--- src/rtl/digital_interpolation.sv ---
`default_nettype none
// ============================================================================
// Module      : digital_interpolation
// Description : Zero-order-hold interpolator. Each accepted input sample is
//               repeated max(factor,1) times on a valid/ready output stream.
//               The first beat of each group is flagged (m_first) and carries
//               per-channel transition flags against the previously accepted
//               sample (m_edge). The last beat is flagged by m_last.
// Ports       : clk, rst          - clock, synchronous active-high reset
//               clear             - synchronous flush of the current group
//               factor            - repeat count, latched at acceptance
//               s_valid/s_ready/s_data   - input sample stream
//               m_valid/m_ready/m_data   - expanded output stream
//               m_first/m_last    - group boundary markers
//               m_edge            - channel transition flags (first beat only)
// Revision    : 1.0 - initial release
// ============================================================================
module digital_interpolation #(
    parameter int WIDTH    = 8,
    parameter int FACTOR_W = 8
) (
    input  logic                clk,
    input  logic                rst,
    input  logic                clear,
    input  logic [FACTOR_W-1:0] factor,
    input  logic                s_valid,
    output logic                s_ready,
    input  logic [WIDTH-1:0]    s_data,
    output logic                m_valid,
    input  logic                m_ready,
    output logic [WIDTH-1:0]    m_data,
    output logic                m_first,
    output logic                m_last,
    output logic [WIDTH-1:0]    m_edge
);

    typedef enum logic [0:0] {
        ST_IDLE = 1'b0,
        ST_EMIT = 1'b1
    } state_t;

    localparam logic [FACTOR_W-1:0] c_one = {{(FACTOR_W-1){1'b0}}, 1'b1};

    state_t              r_state;
    logic [FACTOR_W-1:0] r_cnt;      // beats remaining after the current one
    logic [WIDTH-1:0]    r_data;
    logic [WIDTH-1:0]    r_prev;     // previously accepted sample
    logic                r_first;

    logic                w_cnt_zero;
    logic                w_accept;
    logic [FACTOR_W-1:0] w_load_cnt;

    assign w_cnt_zero = (r_cnt == '0);
    assign m_valid    = (r_state == ST_EMIT);

    // A new sample may enter only when nothing is held, or when the final
    // beat of the current group departs in this very cycle.
    assign s_ready    = !clear && (!m_valid || (m_ready && w_cnt_zero));
    assign w_accept   = s_valid && s_ready;

    // factor==0 behaves as factor==1, so both load a zero remaining count.
    assign w_load_cnt = (factor == '0) ? '0 : (factor - c_one);

    assign m_data  = r_data;
    assign m_first = r_first;
    assign m_last  = m_valid && w_cnt_zero;
    assign m_edge  = r_first ? (r_data ^ r_prev) : '0;

    always_ff @(posedge clk) begin
        if (rst) begin
            r_state <= ST_IDLE;
            r_cnt   <= '0;
            r_data  <= '0;
            r_prev  <= '0;
            r_first <= 1'b0;
        end else if (clear) begin
            // Any beat handshaken this cycle is considered delivered; the
            // held sample and prev are kept so later edges compare to it.
            r_state <= ST_IDLE;
            r_cnt   <= '0;
            r_first <= 1'b0;
        end else if (w_accept) begin
            // Covers both the IDLE start and the back-to-back reload on the
            // final beat; r_data is the sample being retired.
            r_state <= ST_EMIT;
            r_prev  <= r_data;
            r_data  <= s_data;
            r_cnt   <= w_load_cnt;
            r_first <= 1'b1;
        end else if ((r_state == ST_EMIT) && m_ready) begin
            r_first <= 1'b0;
            if (!w_cnt_zero) begin
                r_cnt <= r_cnt - c_one;
            end else begin
                r_state <= ST_IDLE;
            end
        end
    end

endmodule
`default_nettype wire

--- config.mk ---
export PLATFORM = asap7
export DESIGN_NAME = digital_interpolation
export DESIGN_NICKNAME = d
export VERILOG_FILES = /design/src/rtl/digital_interpolation.sv
export SDC_FILE = /design/constraint.sdc
export NUM_CORES = 1
export LEC_CHECK = 0
export BUFFER_PORTS_ARGS = -buffer_cell BUFx2_ASAP7_75t_R
export CAP_MARGIN = 40
export CORE_MARGIN = 2
export CORE_UTILIZATION = 55
export CORNER = BC
export DETAILED_ROUTE_END_ITERATION = 8
export PLACE_DENSITY = 0.86
export SETUP_SLACK_MARGIN = 50.0
export SKIP_LAST_GASP = 1
export SLEW_MARGIN = 20
export SYNTH_ARGS = -nofsm -noshare
export SYNTH_HDL_FRONTEND = slang
export SYNTH_SLANG_ARGS = --single-unit
--- constraint.sdc ---
# times in ps, capacitances in fF
create_clock -name clk -period 274 [get_ports clk]
set_input_delay 54.8 -clock clk [delete_from_list [all_inputs] [get_ports clk]]
set_output_delay 54.8 -clock clk [all_outputs]
set_load 1 [all_outputs]
Word level (Yosys, flattened, before mapping)
Index checks and enable logic that the tools add are counted.
{ "classes": {"addsub": 2, "mul": 0, "div_mod_pow": 0, "order_cmp": 0, "eq_ne": 1, "n_shift": 0, "mux": 10, "bitwise": 2, "n_reduce_logical": 16} }
{ "op_table": {"columns": ["cell", "n"], "rows": [
  ["2-to-1 mux 8 bit", 5],
  ["zero test 8 bit", 2],
  ["subtractor 8 x 1 -> 8 bit, second input constant", 2],
  ["XOR 8 bit", 1],
  ["AND reduction 2 bit", 3],
  ["logical AND 1 bit", 5],
  ["2-to-1 mux 1 bit", 5],
  ["nonzero test 2 bit", 2],
  ["zero test 1 bit", 2],
  ["!= test 2 x 1 -> 1 bit, second input constant", 1],
  ["OR reduction 2 bit", 1],
  ["logical OR 1 bit", 1],
  ["inverter 1 bit", 1]
]} }
{ "word_totals": {"ff_bits": 26, "latchBits": 0, "mem_bits_rw": 0, "romBits": 0, "in_bits": 21, "out_inout_bits": 20, "word_cells": 36, "memories": 0} }

Depth between registers and ports, before layout
Gate-level depths: netlist of run 1.
{ "logic_depth": {"word_depth": 7, "mapped_depth": 6, "mapped_depth_nobuf": 5} }

Worst setup path before layout of run 1
Ideal clock, no wire load.
{ "synth_timing": {"path_kind": "register to output", "startpoint": "reg r_cnt[3]", "endpoint": "out s_ready", "arrival_ps": 149.3, "required_ps": 219.2, "setup_slack_ps": 69.9, "path_stages_with_launch": 5, "n_path_buf": 1, "path_cell_list": "DFFHQNx1 AND5x2 AO31x2 BUFx2 AND2x2"} }
{ "synth_between": {"elab_chain_len": 4} }
{ "synth_rtl": {"columns": ["element", "line", "source"], "rows": [
  ["from (decl)", "45", "logic [FACTOR_W-1:0] r_cnt;"],
  ["from (signal assigned)", "89", "r_cnt <= w_load_cnt;"],
  ["from (signal assigned)", "94", "r_cnt <= r_cnt - c_one;"],
  ["zero test 8 bit", "54", "assign w_cnt_zero = (r_cnt == '0);"],
  ["logical AND 1 bit", "59", "assign s_ready = !clear && (!m_valid || (m_ready && w_cnt_zero));"],
  ["logical OR 1 bit", "59", null],
  ["logical AND 1 bit", "59", null],
  ["to (decl)", "27", "output logic s_ready,"]
]} }
No other way between the ends.

Worst setup path after layout of run 1
{ "layout_timing": {"startpoint": "reg r_cnt[4]", "endpoint": "out s_ready"} }
The elaborated chain is that of the path after synthesis.

==> results of run 1 <==
==> Yosys cell counts (5+ instances only) <==
library cell,count,area share [%]
AND2x2,13,5.2
AND3x1,8,3.2
AO21x1,12,4.8
AOI21x1,5,2.7
DFFHQNx1,26,35
INVx1,18,3.6
NAND2x1,11,4.4
OA211x2,17,9.1
OA21x2,5,2.3
XOR2x2,9,6.6
==> worst max-delay path, stage by stage (launching register included) <==
cell      delay (ps)
DFFHQNx1          46
AND5x2            35
AO31x2            20
AND2x2            15
BUFx3             12
==> flip-flops by register name, indices dropped and copies added, names as in the netlist <==
register,flops
m_first,1
r_cnt,8
m_data,8
m_valid,1
r_prev,8
==> layout make-up <==
| type | count | area (sq um) |
|---|---|---|
| Fill cell | 198 | 10.3 |
| Sequential cell | 26 | 7.60 |
| Timing Repair Buffer | 50 | 3.81 |
| Multi-Input combinational cell | 115 | 12.9 |
| Inverter | 18 | 0.787 |
| Tap cell | 44 | 1.28 |
| Clock buffer | 3 | 0.219 |
| Clock inverter | 1 | 0.0729 |
==> layer usage <==
metal / vias up / track usage [%] / part of all wire, %
M7: - / 0 / 0
M6: 0 / 0 / 0
M5: 0 / 2.10 / 5.2
M4: 29 / 2.41 / 10
M3: 99 / 11.1 / 51
M2: 866 / 9.77 / 34
M1: 668 / - / -
==> per-stage QoR <==
step | cell area [sq um] | util, % | hold WS [ps]
floorplan | 21.8 | - | 45.1
global placement | 25.4 | 68.9 | 47.1
detailed placement | 25.4 | 68.9 | 48.7
CTS | 26.3 | 71.2 | 26.1
global route | 26.6 | 72.2 | 24.8
finish | 26.6 | 72.2 | 25.6
==> final timing paths <==
kind	endpoint	depth (start not counted)	slack, ps
min reg2reg	r_cnt[7]	2	54
min	m_valid	3	26
max reg2reg	r_cnt[3]	5	64
max	s_ready	4	52
==> power groups by stage <==
stage	Clock [uW]	Combinational, uW	Sequential [uW]
final	63.3	84.2	159
after global routing	67.6	87.8	160
after CTS	63.1	81.4	160
after detailed placement	0	78.0	166
after global placement	0	76.6	165
after floorplan	0	60.0	165
==> repair_timing <==
action	in CTS	in global routing
hold buffers	0	0
pin swaps	3	2
endpoints found under the hold margin	0	0
resized for setup	2	0
setup endpoints to repair	1	1
setup buffers	6	4
==> cell families after synthesis <==
family          Yosys count  synth area share (%)
simple gates             52                  23.4
compound gates           49                  25.3
flops                    26                  34.9
buf+inv                  24                  6.03
xor+xnor                 14                  10.4
==> results.py, run 1 <==
metrics = {
    "timing": {
        "tns_ps": 0,
        "finalMaxSlewViolations": 0,
        "finalSetupViolations": 0,
        "setup_ws_ps": 51.9,
        "clock.fmax_mhz": 4500,
        "worst_clock_skew_ps": 4.05,
        "rsz0062_at_grt": "yes",
        "period_share_pct": 81.0,
        "slew-limit-headroom_pct": 68.4,
        "period_minus_slack_ps": 222,
        "hold_viol_final": 0,
        "tightest_slew_ps": 101,
    },
    "pwr": {
        "p_int_uw": 217,
        "power_uw": 307,
        "seq_power_share_pct": 51.9,
        "switching_share_pct": 29.2,
        "power_frac_clock_pct": 20.6,
        "leakagePower_uw": 0.0176,
        "ir_worst_vdd_mv": 3.35,
        "combPwrFrac_pct": 27.4,
        "pwr_density_cell_mw_per_mm2": 11500,
        "switchingPower_uw": 89.7,
    },
    "yosys": {
        "postSynthCellCount": 165,
        "synth_cell_types": 32,
        "ys.flop_type": "DFFHQNx1",
        "synth_area_sq_um": 21.8,
        "synth_nets": 186,
        "synth_async_sr_flop_share_pct": 0,
        "ys_ff_latch": 26,
        "syn_avg_cell_area_sq_um": 0.132,
        "ys_seq_area_share_pct": 34.9,
        "ys_warn_count": 1,
    },
    "floorplanning": {
        "rows": 22,
        "core_sq_um": 36.9,
        "die_h_um": 10.3,
        "start_util_pct": 59.0,
        "die_width_um": 10.3,
        "die-area_sq_um": 106,
        "io_pins": 41,
    },
    "global_routing": {
        "grt_pass1_vias": 1585,
        "overflow": 0,
        "grt_usage_pct": 5.24,
        "grt_pass1_wl_um": 738,
        "grt_max_degree": 27,
    },
    "detailed_routing": {
        "vias": 1662,
        "drt_first_iter_violations": 43,
        "drc_errors": 0,
        "drt_wl_total_um": 465,
        "dr_wl_m3_um": 235,
        "ant_nets": 0,
        "avgRoutedWirePerCell_um": 1.81,
        "wl_m2_um": 158,
        "firstDrtPassIters": 4,
        "vias_per_cell": 6.47,
        "m4_length_um": 48,
    },
    "clock_tree": {
        "cts_tree": "built",
        "cts_max_level": 1,
        "clock-root-buffer": "BUFx2",
        "cts_inserted_buffers": 3,
        "cts_sinks": 26,
        "clk_pin_slew_ps": 35,
        "cts_buffer_depth": 2,
        "clock_latency_ps": 39,
    },
    "placement": {
        "io_buffers": 40,
        "dp_slack_ps": 53.4,
        "dp_cells": 243,
        "place_congestion": 0.530,
        "dp_hpwl_um": 358,
    },
    "setup_path": {
        "cp-start-kind": "register",
        "required_ps": 219,
        "crit_path_end_kind": "output port",
        "crit_arrival_ps": 167,
        "critical_path_class": "reg2out",
        "r2r_start": "r_cnt[4]",
        "crit_start": "r_cnt[4]",
        "worstPathMaxFanout": 4,
    },
    "cells_and_area": {
        "final_common_cell": "BUFx2",
        "diodes": 0,
        "drive_gt1_share_pct": 52.1,
        "nets": 235,
        "area_delta_synth_final_pct": 22.4,
        "layout_common_cells": "BUFx2, DFFHQNx1, INVx1, OA211x2, AND2x2",
        "instances_no_fill": 257,
    },
    "min_path": {
        "hold_class": "in2reg",
        "worstHoldStart": "s_valid",
    },
    "outcome": {
        "status": "complete, no violations",
    },
    "run": {
        "max_cap_violations": 0,
    },
}
Power figures use the tool's default switching activity.
==> run 2: changes to the inputs <==
CORE_UTILIZATION = 49   (was 55)
PLACE_DENSITY = 0.82   (was 0.86)
clock period = 190 ps   (was 274 ps; I/O delays follow)
==> results.py, run 2 (same netlist as run 1, synthesis figures left out) <==
metrics = {
    "outcome": {
        "status": "complete, but fails checks",
        "failed_checks": "setup timing",
    },
    "detailed_routing": {
        "drt_first_iter_violations": 42,
        "avgRoutedWirePerCell_um": 1.81,
        "vias": 2014,
        "wl_m2_um": 199,
        "vias_per_cell": 6.41,
        "drt_wl_total_um": 568,
        "drc_errors": 0,
        "dr_wl_m3_um": 298,
        "m4_length_um": 44,
        "ant_nets": 0,
        "firstDrtPassIters": 4,
    },
    "cells_and_area": {
        "area_delta_synth_final_pct": 49.7,
        "fillers": 194,
        "final_cell_area_sq_um": 32.6,
        "nets": 288,
        "final_util_pct": 76.3,
        "instances_no_fill": 314,
        "final_common_cell": "BUFx3",
        "diodes": 0,
        "layout_common_cells": "BUFx3, DFFHQNx1, BUFx2, OA211x2, INVx1",
        "drive_gt1_share_pct": 62.4,
    },
    "timing": {
        "slew-limit-headroom_pct": 80.2,
        "rsz0062_at_grt": "yes",
        "period_share_pct": 108,
        "period_minus_slack_ps": 205,
        "clock.fmax_mhz": 4880,
        "finalSetupViolations": 19,
        "tightest_slew_ps": 63.3,
        "setup_ws_ps": -15.1,
        "hold_viol_final": 0,
        "tns_ps": -138,
        "worst_clock_skew_ps": 4.33,
        "finalMaxSlewViolations": 0,
    },
    "global_routing": {
        "grt_pass1_vias": 1764,
        "gr-max-usage-layer": "M2",
        "grt_pass1_wl_um": 805,
        "grt_max_degree": 17,
        "overflow": 0,
        "grt_usage_pct": 5.44,
        "grtUsagem3_pct": 11.5,
        "m2_usage_pct": 11.6,
        "grt.m4_usage_pct": 0.895,
    },
    "setup_path": {
        "required_ps": 152,
        "slowest_stage": "DFFHQNx1",
        "critical_path_class": "reg2out",
        "critical_path_buf_inv_count": 1,
        "cp_slowest_stage_delay_ps": 47,
        "crit_arrival_ps": 167,
        "critical_path.cell_chain": "AND5x2, AO31x2, AND2x2, BUFx3",
        "crit_path_end_kind": "output port",
        "worstPathMaxFanout": 3,
        "path_delay_family": "simple AND/OR/NAND/NOR gates",
        "cp-start-kind": "register",
    },
    "placement": {
        "io_buffers": 40,
        "dp_cells": 265,
        "dpl_cell_area_sq_um": 27.4,
        "dp_hpwl_um": 367,
        "place_congestion": 0.500,
        "dp_slack_ps": 4.44,
    },
    "floorplanning": {
        "io_pins": 41,
        "die-area_sq_um": 114,
        "start_util_pct": 51.0,
        "rows": 24,
        "die_width_um": 10.7,
        "core_sq_um": 42.7,
        "die_h_um": 10.7,
    },
    "clock_tree": {
        "cts_inserted_buffers": 3,
        "clk_pin_slew_ps": 33,
        "cts_sinks": 26,
        "clock-root-buffer": "BUFx2",
        "cts_buffer_depth": 2,
        "cts_tree": "built",
        "ctsHoldBuffers": 0,
        "cts_max_level": 1,
        "clock_latency_ps": 39,
    },
    "run": {
        "max_cap_violations": 0,
    },
    "pwr": {
        "ir_worst_vdd_mv": 4.31,
        "leakagePower_uw": 0.0251,
        "pwr_density_cell_mw_per_mm2": 15200,
    },
    "min_path": {
        "hold_class": "in2reg",
    },
}
[run 2: changes by cell type in the layout (fill, tap and decap cells not counted), sizes merged]
cell	delta
BUF	+51
AND2	+1
INV	+1
[run 2: final timing paths]
check,from,endpoint,slack (ps),cells past startpoint
worst min-delay path,s_valid,m_valid,11,3
worst min register to register,r_cnt[7],r_cnt[7],54,2
worst max register to register,r_cnt[4],r_prev[2],-10,8
worst max-delay path,r_cnt[4],s_ready,-15,4
[run 2: report_power, final]
part	switching [uW]	internal [uW]	leakage, uW
logic	67.5	105	0.0207
clock network	68.6	25.0	0.000179
registers	8.80	221	0.00424
total	145	351	0.0251
[run 2: through the flow]
step                      hold WS (ps)  power (uW)
after floorplan                   39.5         327
after global placement            46.8         362
after detailed placement          47.9         363
after CTS                         10.6         473
after global routing              10.9         507
final                             10.9         496
[run 2: tightest hold or removal path: stages]
cell,delay (ps)
BUFx2,11
INVx1,6
AOI21x1,7
[run 2: routing by layer]
layer	vias to the layer above	share of wire [%]
M1	777	-
M2	1083	35
M3	127	52
M4	27	7.7
M5	0	4.4
M6	0	0
M7	-	0
[run 2: cell type report]
class	count	area [sq um]	area share, %
Multi-Input combinational cell	116	13.2	40.5
Clock inverter	1	0.0729	0.224
Tap cell	48	1.40	4.30
Timing Repair inverter	1	0.0583	0.179
Inverter	18	0.816	2.51
Timing Repair Buffer	101	9.23	28.3
Sequential cell	26	7.58	23.3
Clock buffer	3	0.219	0.672
[run 2: timing repair]
item | CTS | global route
pin swaps | 10 | 14
gates resized for setup | 23 | 16
cloned | 2 | 2
setup endpoints to repair | 45 | 46
setup buffers | 22 | 19
==> run 3: changes to the inputs <==
CORE_UTILIZATION = 54   (was 49)
MAX_ROUTING_LAYER = M5   (was not set)
PLACE_DENSITY = 0.85   (was 0.82)
SKIP_CTS_REPAIR_TIMING = 1   (was not set)
clock period = 220 ps   (was 190 ps; I/O delays follow)
==> results.py, run 3 (same netlist as run 1, synthesis figures left out) <==
metrics = {
    "outcome": {
        "status": "complete, no violations",
    },
    "clock_tree": {
        "cts_buffer_depth": 2,
        "cts_tree": "built",
        "cts_sinks": 26,
        "cts_max_level": 1,
        "clock-root-buffer": "BUFx2",
        "cts_inserted_buffers": 3,
        "clk_pin_slew_ps": 35,
        "clock_latency_ps": 39,
    },
    "pwr": {
        "power_uw": 397,
        "ir_worst_vdd_mv": 4.53,
        "leakagePower_uw": 0.0199,
        "pwr_density_cell_mw_per_mm2": 14000,
    },
    "setup_path": {
        "timing.rr.end": "r_cnt[4]",
        "critical_path_buf_inv_count": 1,
        "slowest_stage": "DFFHQNx1",
        "critical_path.cell_chain": "AND5x2, AO31x2, AND2x2, BUFx3",
        "critical_path_class": "reg2out",
        "cp-start-kind": "register",
        "crit_path_end_kind": "output port",
        "cp_slowest_stage_delay_ps": 49,
        "worstPathMaxFanout": 4,
        "required_ps": 176,
        "ff2ff_setup_slack_ps": 23,
        "cp.depth": 4,
        "path_delay_family": "simple AND/OR/NAND/NOR gates",
        "r2r_cells": 7,
        "crit_arrival_ps": 171,
        "r2r_start": "r_cnt[4]",
    },
    "timing": {
        "period_minus_slack_ps": 215,
        "tightest_slew_ps": 64.2,
        "rsz0062_at_grt": "yes",
        "tns_ps": 0,
        "finalMaxSlewViolations": 0,
        "finalSetupViolations": 0,
        "slew-limit-headroom_pct": 79.9,
        "period_share_pct": 97.7,
        "clock.fmax_mhz": 4650,
        "hold_viol_final": 0,
        "worst_clock_skew_ps": 3.56,
    },
    "global_routing": {
        "grt_usage_pct": 6.74,
        "grt_pass1_wl_um": 731,
        "grt_pass1_vias": 1582,
        "overflow": 0,
        "grt_max_degree": 27,
    },
    "floorplanning": {
        "start_util_pct": 58.5,
        "core_sq_um": 37.2,
        "die_width_um": 10.3,
        "die-area_sq_um": 107,
        "die_h_um": 10.3,
        "rows": 22,
        "io_pins": 41,
    },
    "detailed_routing": {
        "vias": 1794,
        "drc_errors": 0,
        "drt_wl_total_um": 517,
        "vias_per_cell": 6.60,
        "avgRoutedWirePerCell_um": 1.90,
        "dr_wl_m3_um": 255,
        "m4_length_um": 37,
        "drt_first_iter_violations": 47,
        "ant_nets": 0,
        "wl_m2_um": 193,
        "firstDrtPassIters": 2,
    },
    "min_path": {
        "hold_class": "in2reg",
        "worstHoldEndpoint": "m_valid",
        "worstHoldStart": "s_valid",
        "hold_depth": 3,
    },
    "cells_and_area": {
        "drive_gt1_share_pct": 55.7,
        "diodes": 0,
        "layout_common_cells": "BUFx2, BUFx3, DFFHQNx1, INVx1, OA211x2",
        "area_delta_synth_final_pct": 30.2,
        "final_common_cell": "BUFx2",
        "nets": 250,
        "final_cell_area_sq_um": 28.3,
        "fillers": 186,
    },
    "placement": {
        "io_buffers": 40,
        "place_congestion": 0.588,
        "dpl_cell_area_sq_um": 26.1,
        "dp_hpwl_um": 366,
    },
    "run": {
        "max_cap_violations": 0,
    },
}
## run 3: cell types whose count changed in the layout (fill, tap and decap cells not counted), sizes merged
cell	change
AND2	-1
INV	-1
NAND2	+2
BUF	-38
## run 3: layout make-up
| class | instances | area, sq um | share of cell area, % |
|---|---|---|---|
| clock buffers | 3 | 0.219 | 0.772 |
| repair buffers | 63 | 5.15 | 18.2 |
| well taps | 44 | 1.28 | 4.53 |
| multi-input cells | 117 | 13.2 | 46.6 |
| flip-flops and latches | 26 | 7.60 | 26.8 |
| clock inverters | 1 | 0.0729 | 0.257 |
| inverters | 18 | 0.802 | 2.83 |
## run 3: worst max path at each step
stage	start	end	slack [ps]
3_3_place_gp	r_cnt[2]	r_cnt[4]	22
5_1_grt	r_cnt[4]	s_ready	1
3_5_place_dp	r_cnt[2]	r_cnt[4]	20
2_1_floorplan	r_cnt[0]	r_cnt[5]	34
6_report	r_cnt[4]	s_ready	5
4_1_cts	r_cnt[2]	s_ready	-12
## run 3: per-stage QoR
| stage | utilization, % | hold slack [ps] | std cells | setup WS [ps] |
|---|---|---|---|---|
| 2_1_floorplan | - | 45.5 | 165 | 33.6 |
| 3_3_place_gp | 70.2 | 46.9 | 250 | 22.1 |
| 3_5_place_dp | 70.2 | 47.5 | 250 | 19.8 |
| 4_1_cts | 71.0 | 16.3 | 254 | -12.3 |
| 5_1_grt | 76.1 | 16.9 | 272 | 1.48 |
| 6_report | 76.1 | 17.3 | 272 | 5.11 |
## run 3: report_power, final
group | internal [uW] | total [uW] | switching [uW]
combinational | 66.1 | 117 | 51.1
sequential | 191 | 198 | 7.73
clock | 21.6 | 81.5 | 59.9
total | 278 | 397 | 119
## run 3: metal layers
layer | share of wire (%) | GRT usage [%]
M2 | 37 | 11.3
M3 | 49 | 9.98
M4 | 7.2 | 1.33
M5 | 6.0 | 2.62
M6 | 0 | -
M7 | 0 | -
## run 3: worst reg2reg max path: stages, from the launching register on
cell	delay (ps)
DFFHQNx1	49
AND5x2	35
BUFx3	16
AOI211x1	21
BUFx6f	22
AND3x1	17
OR3x1	23
AOI21x1	8
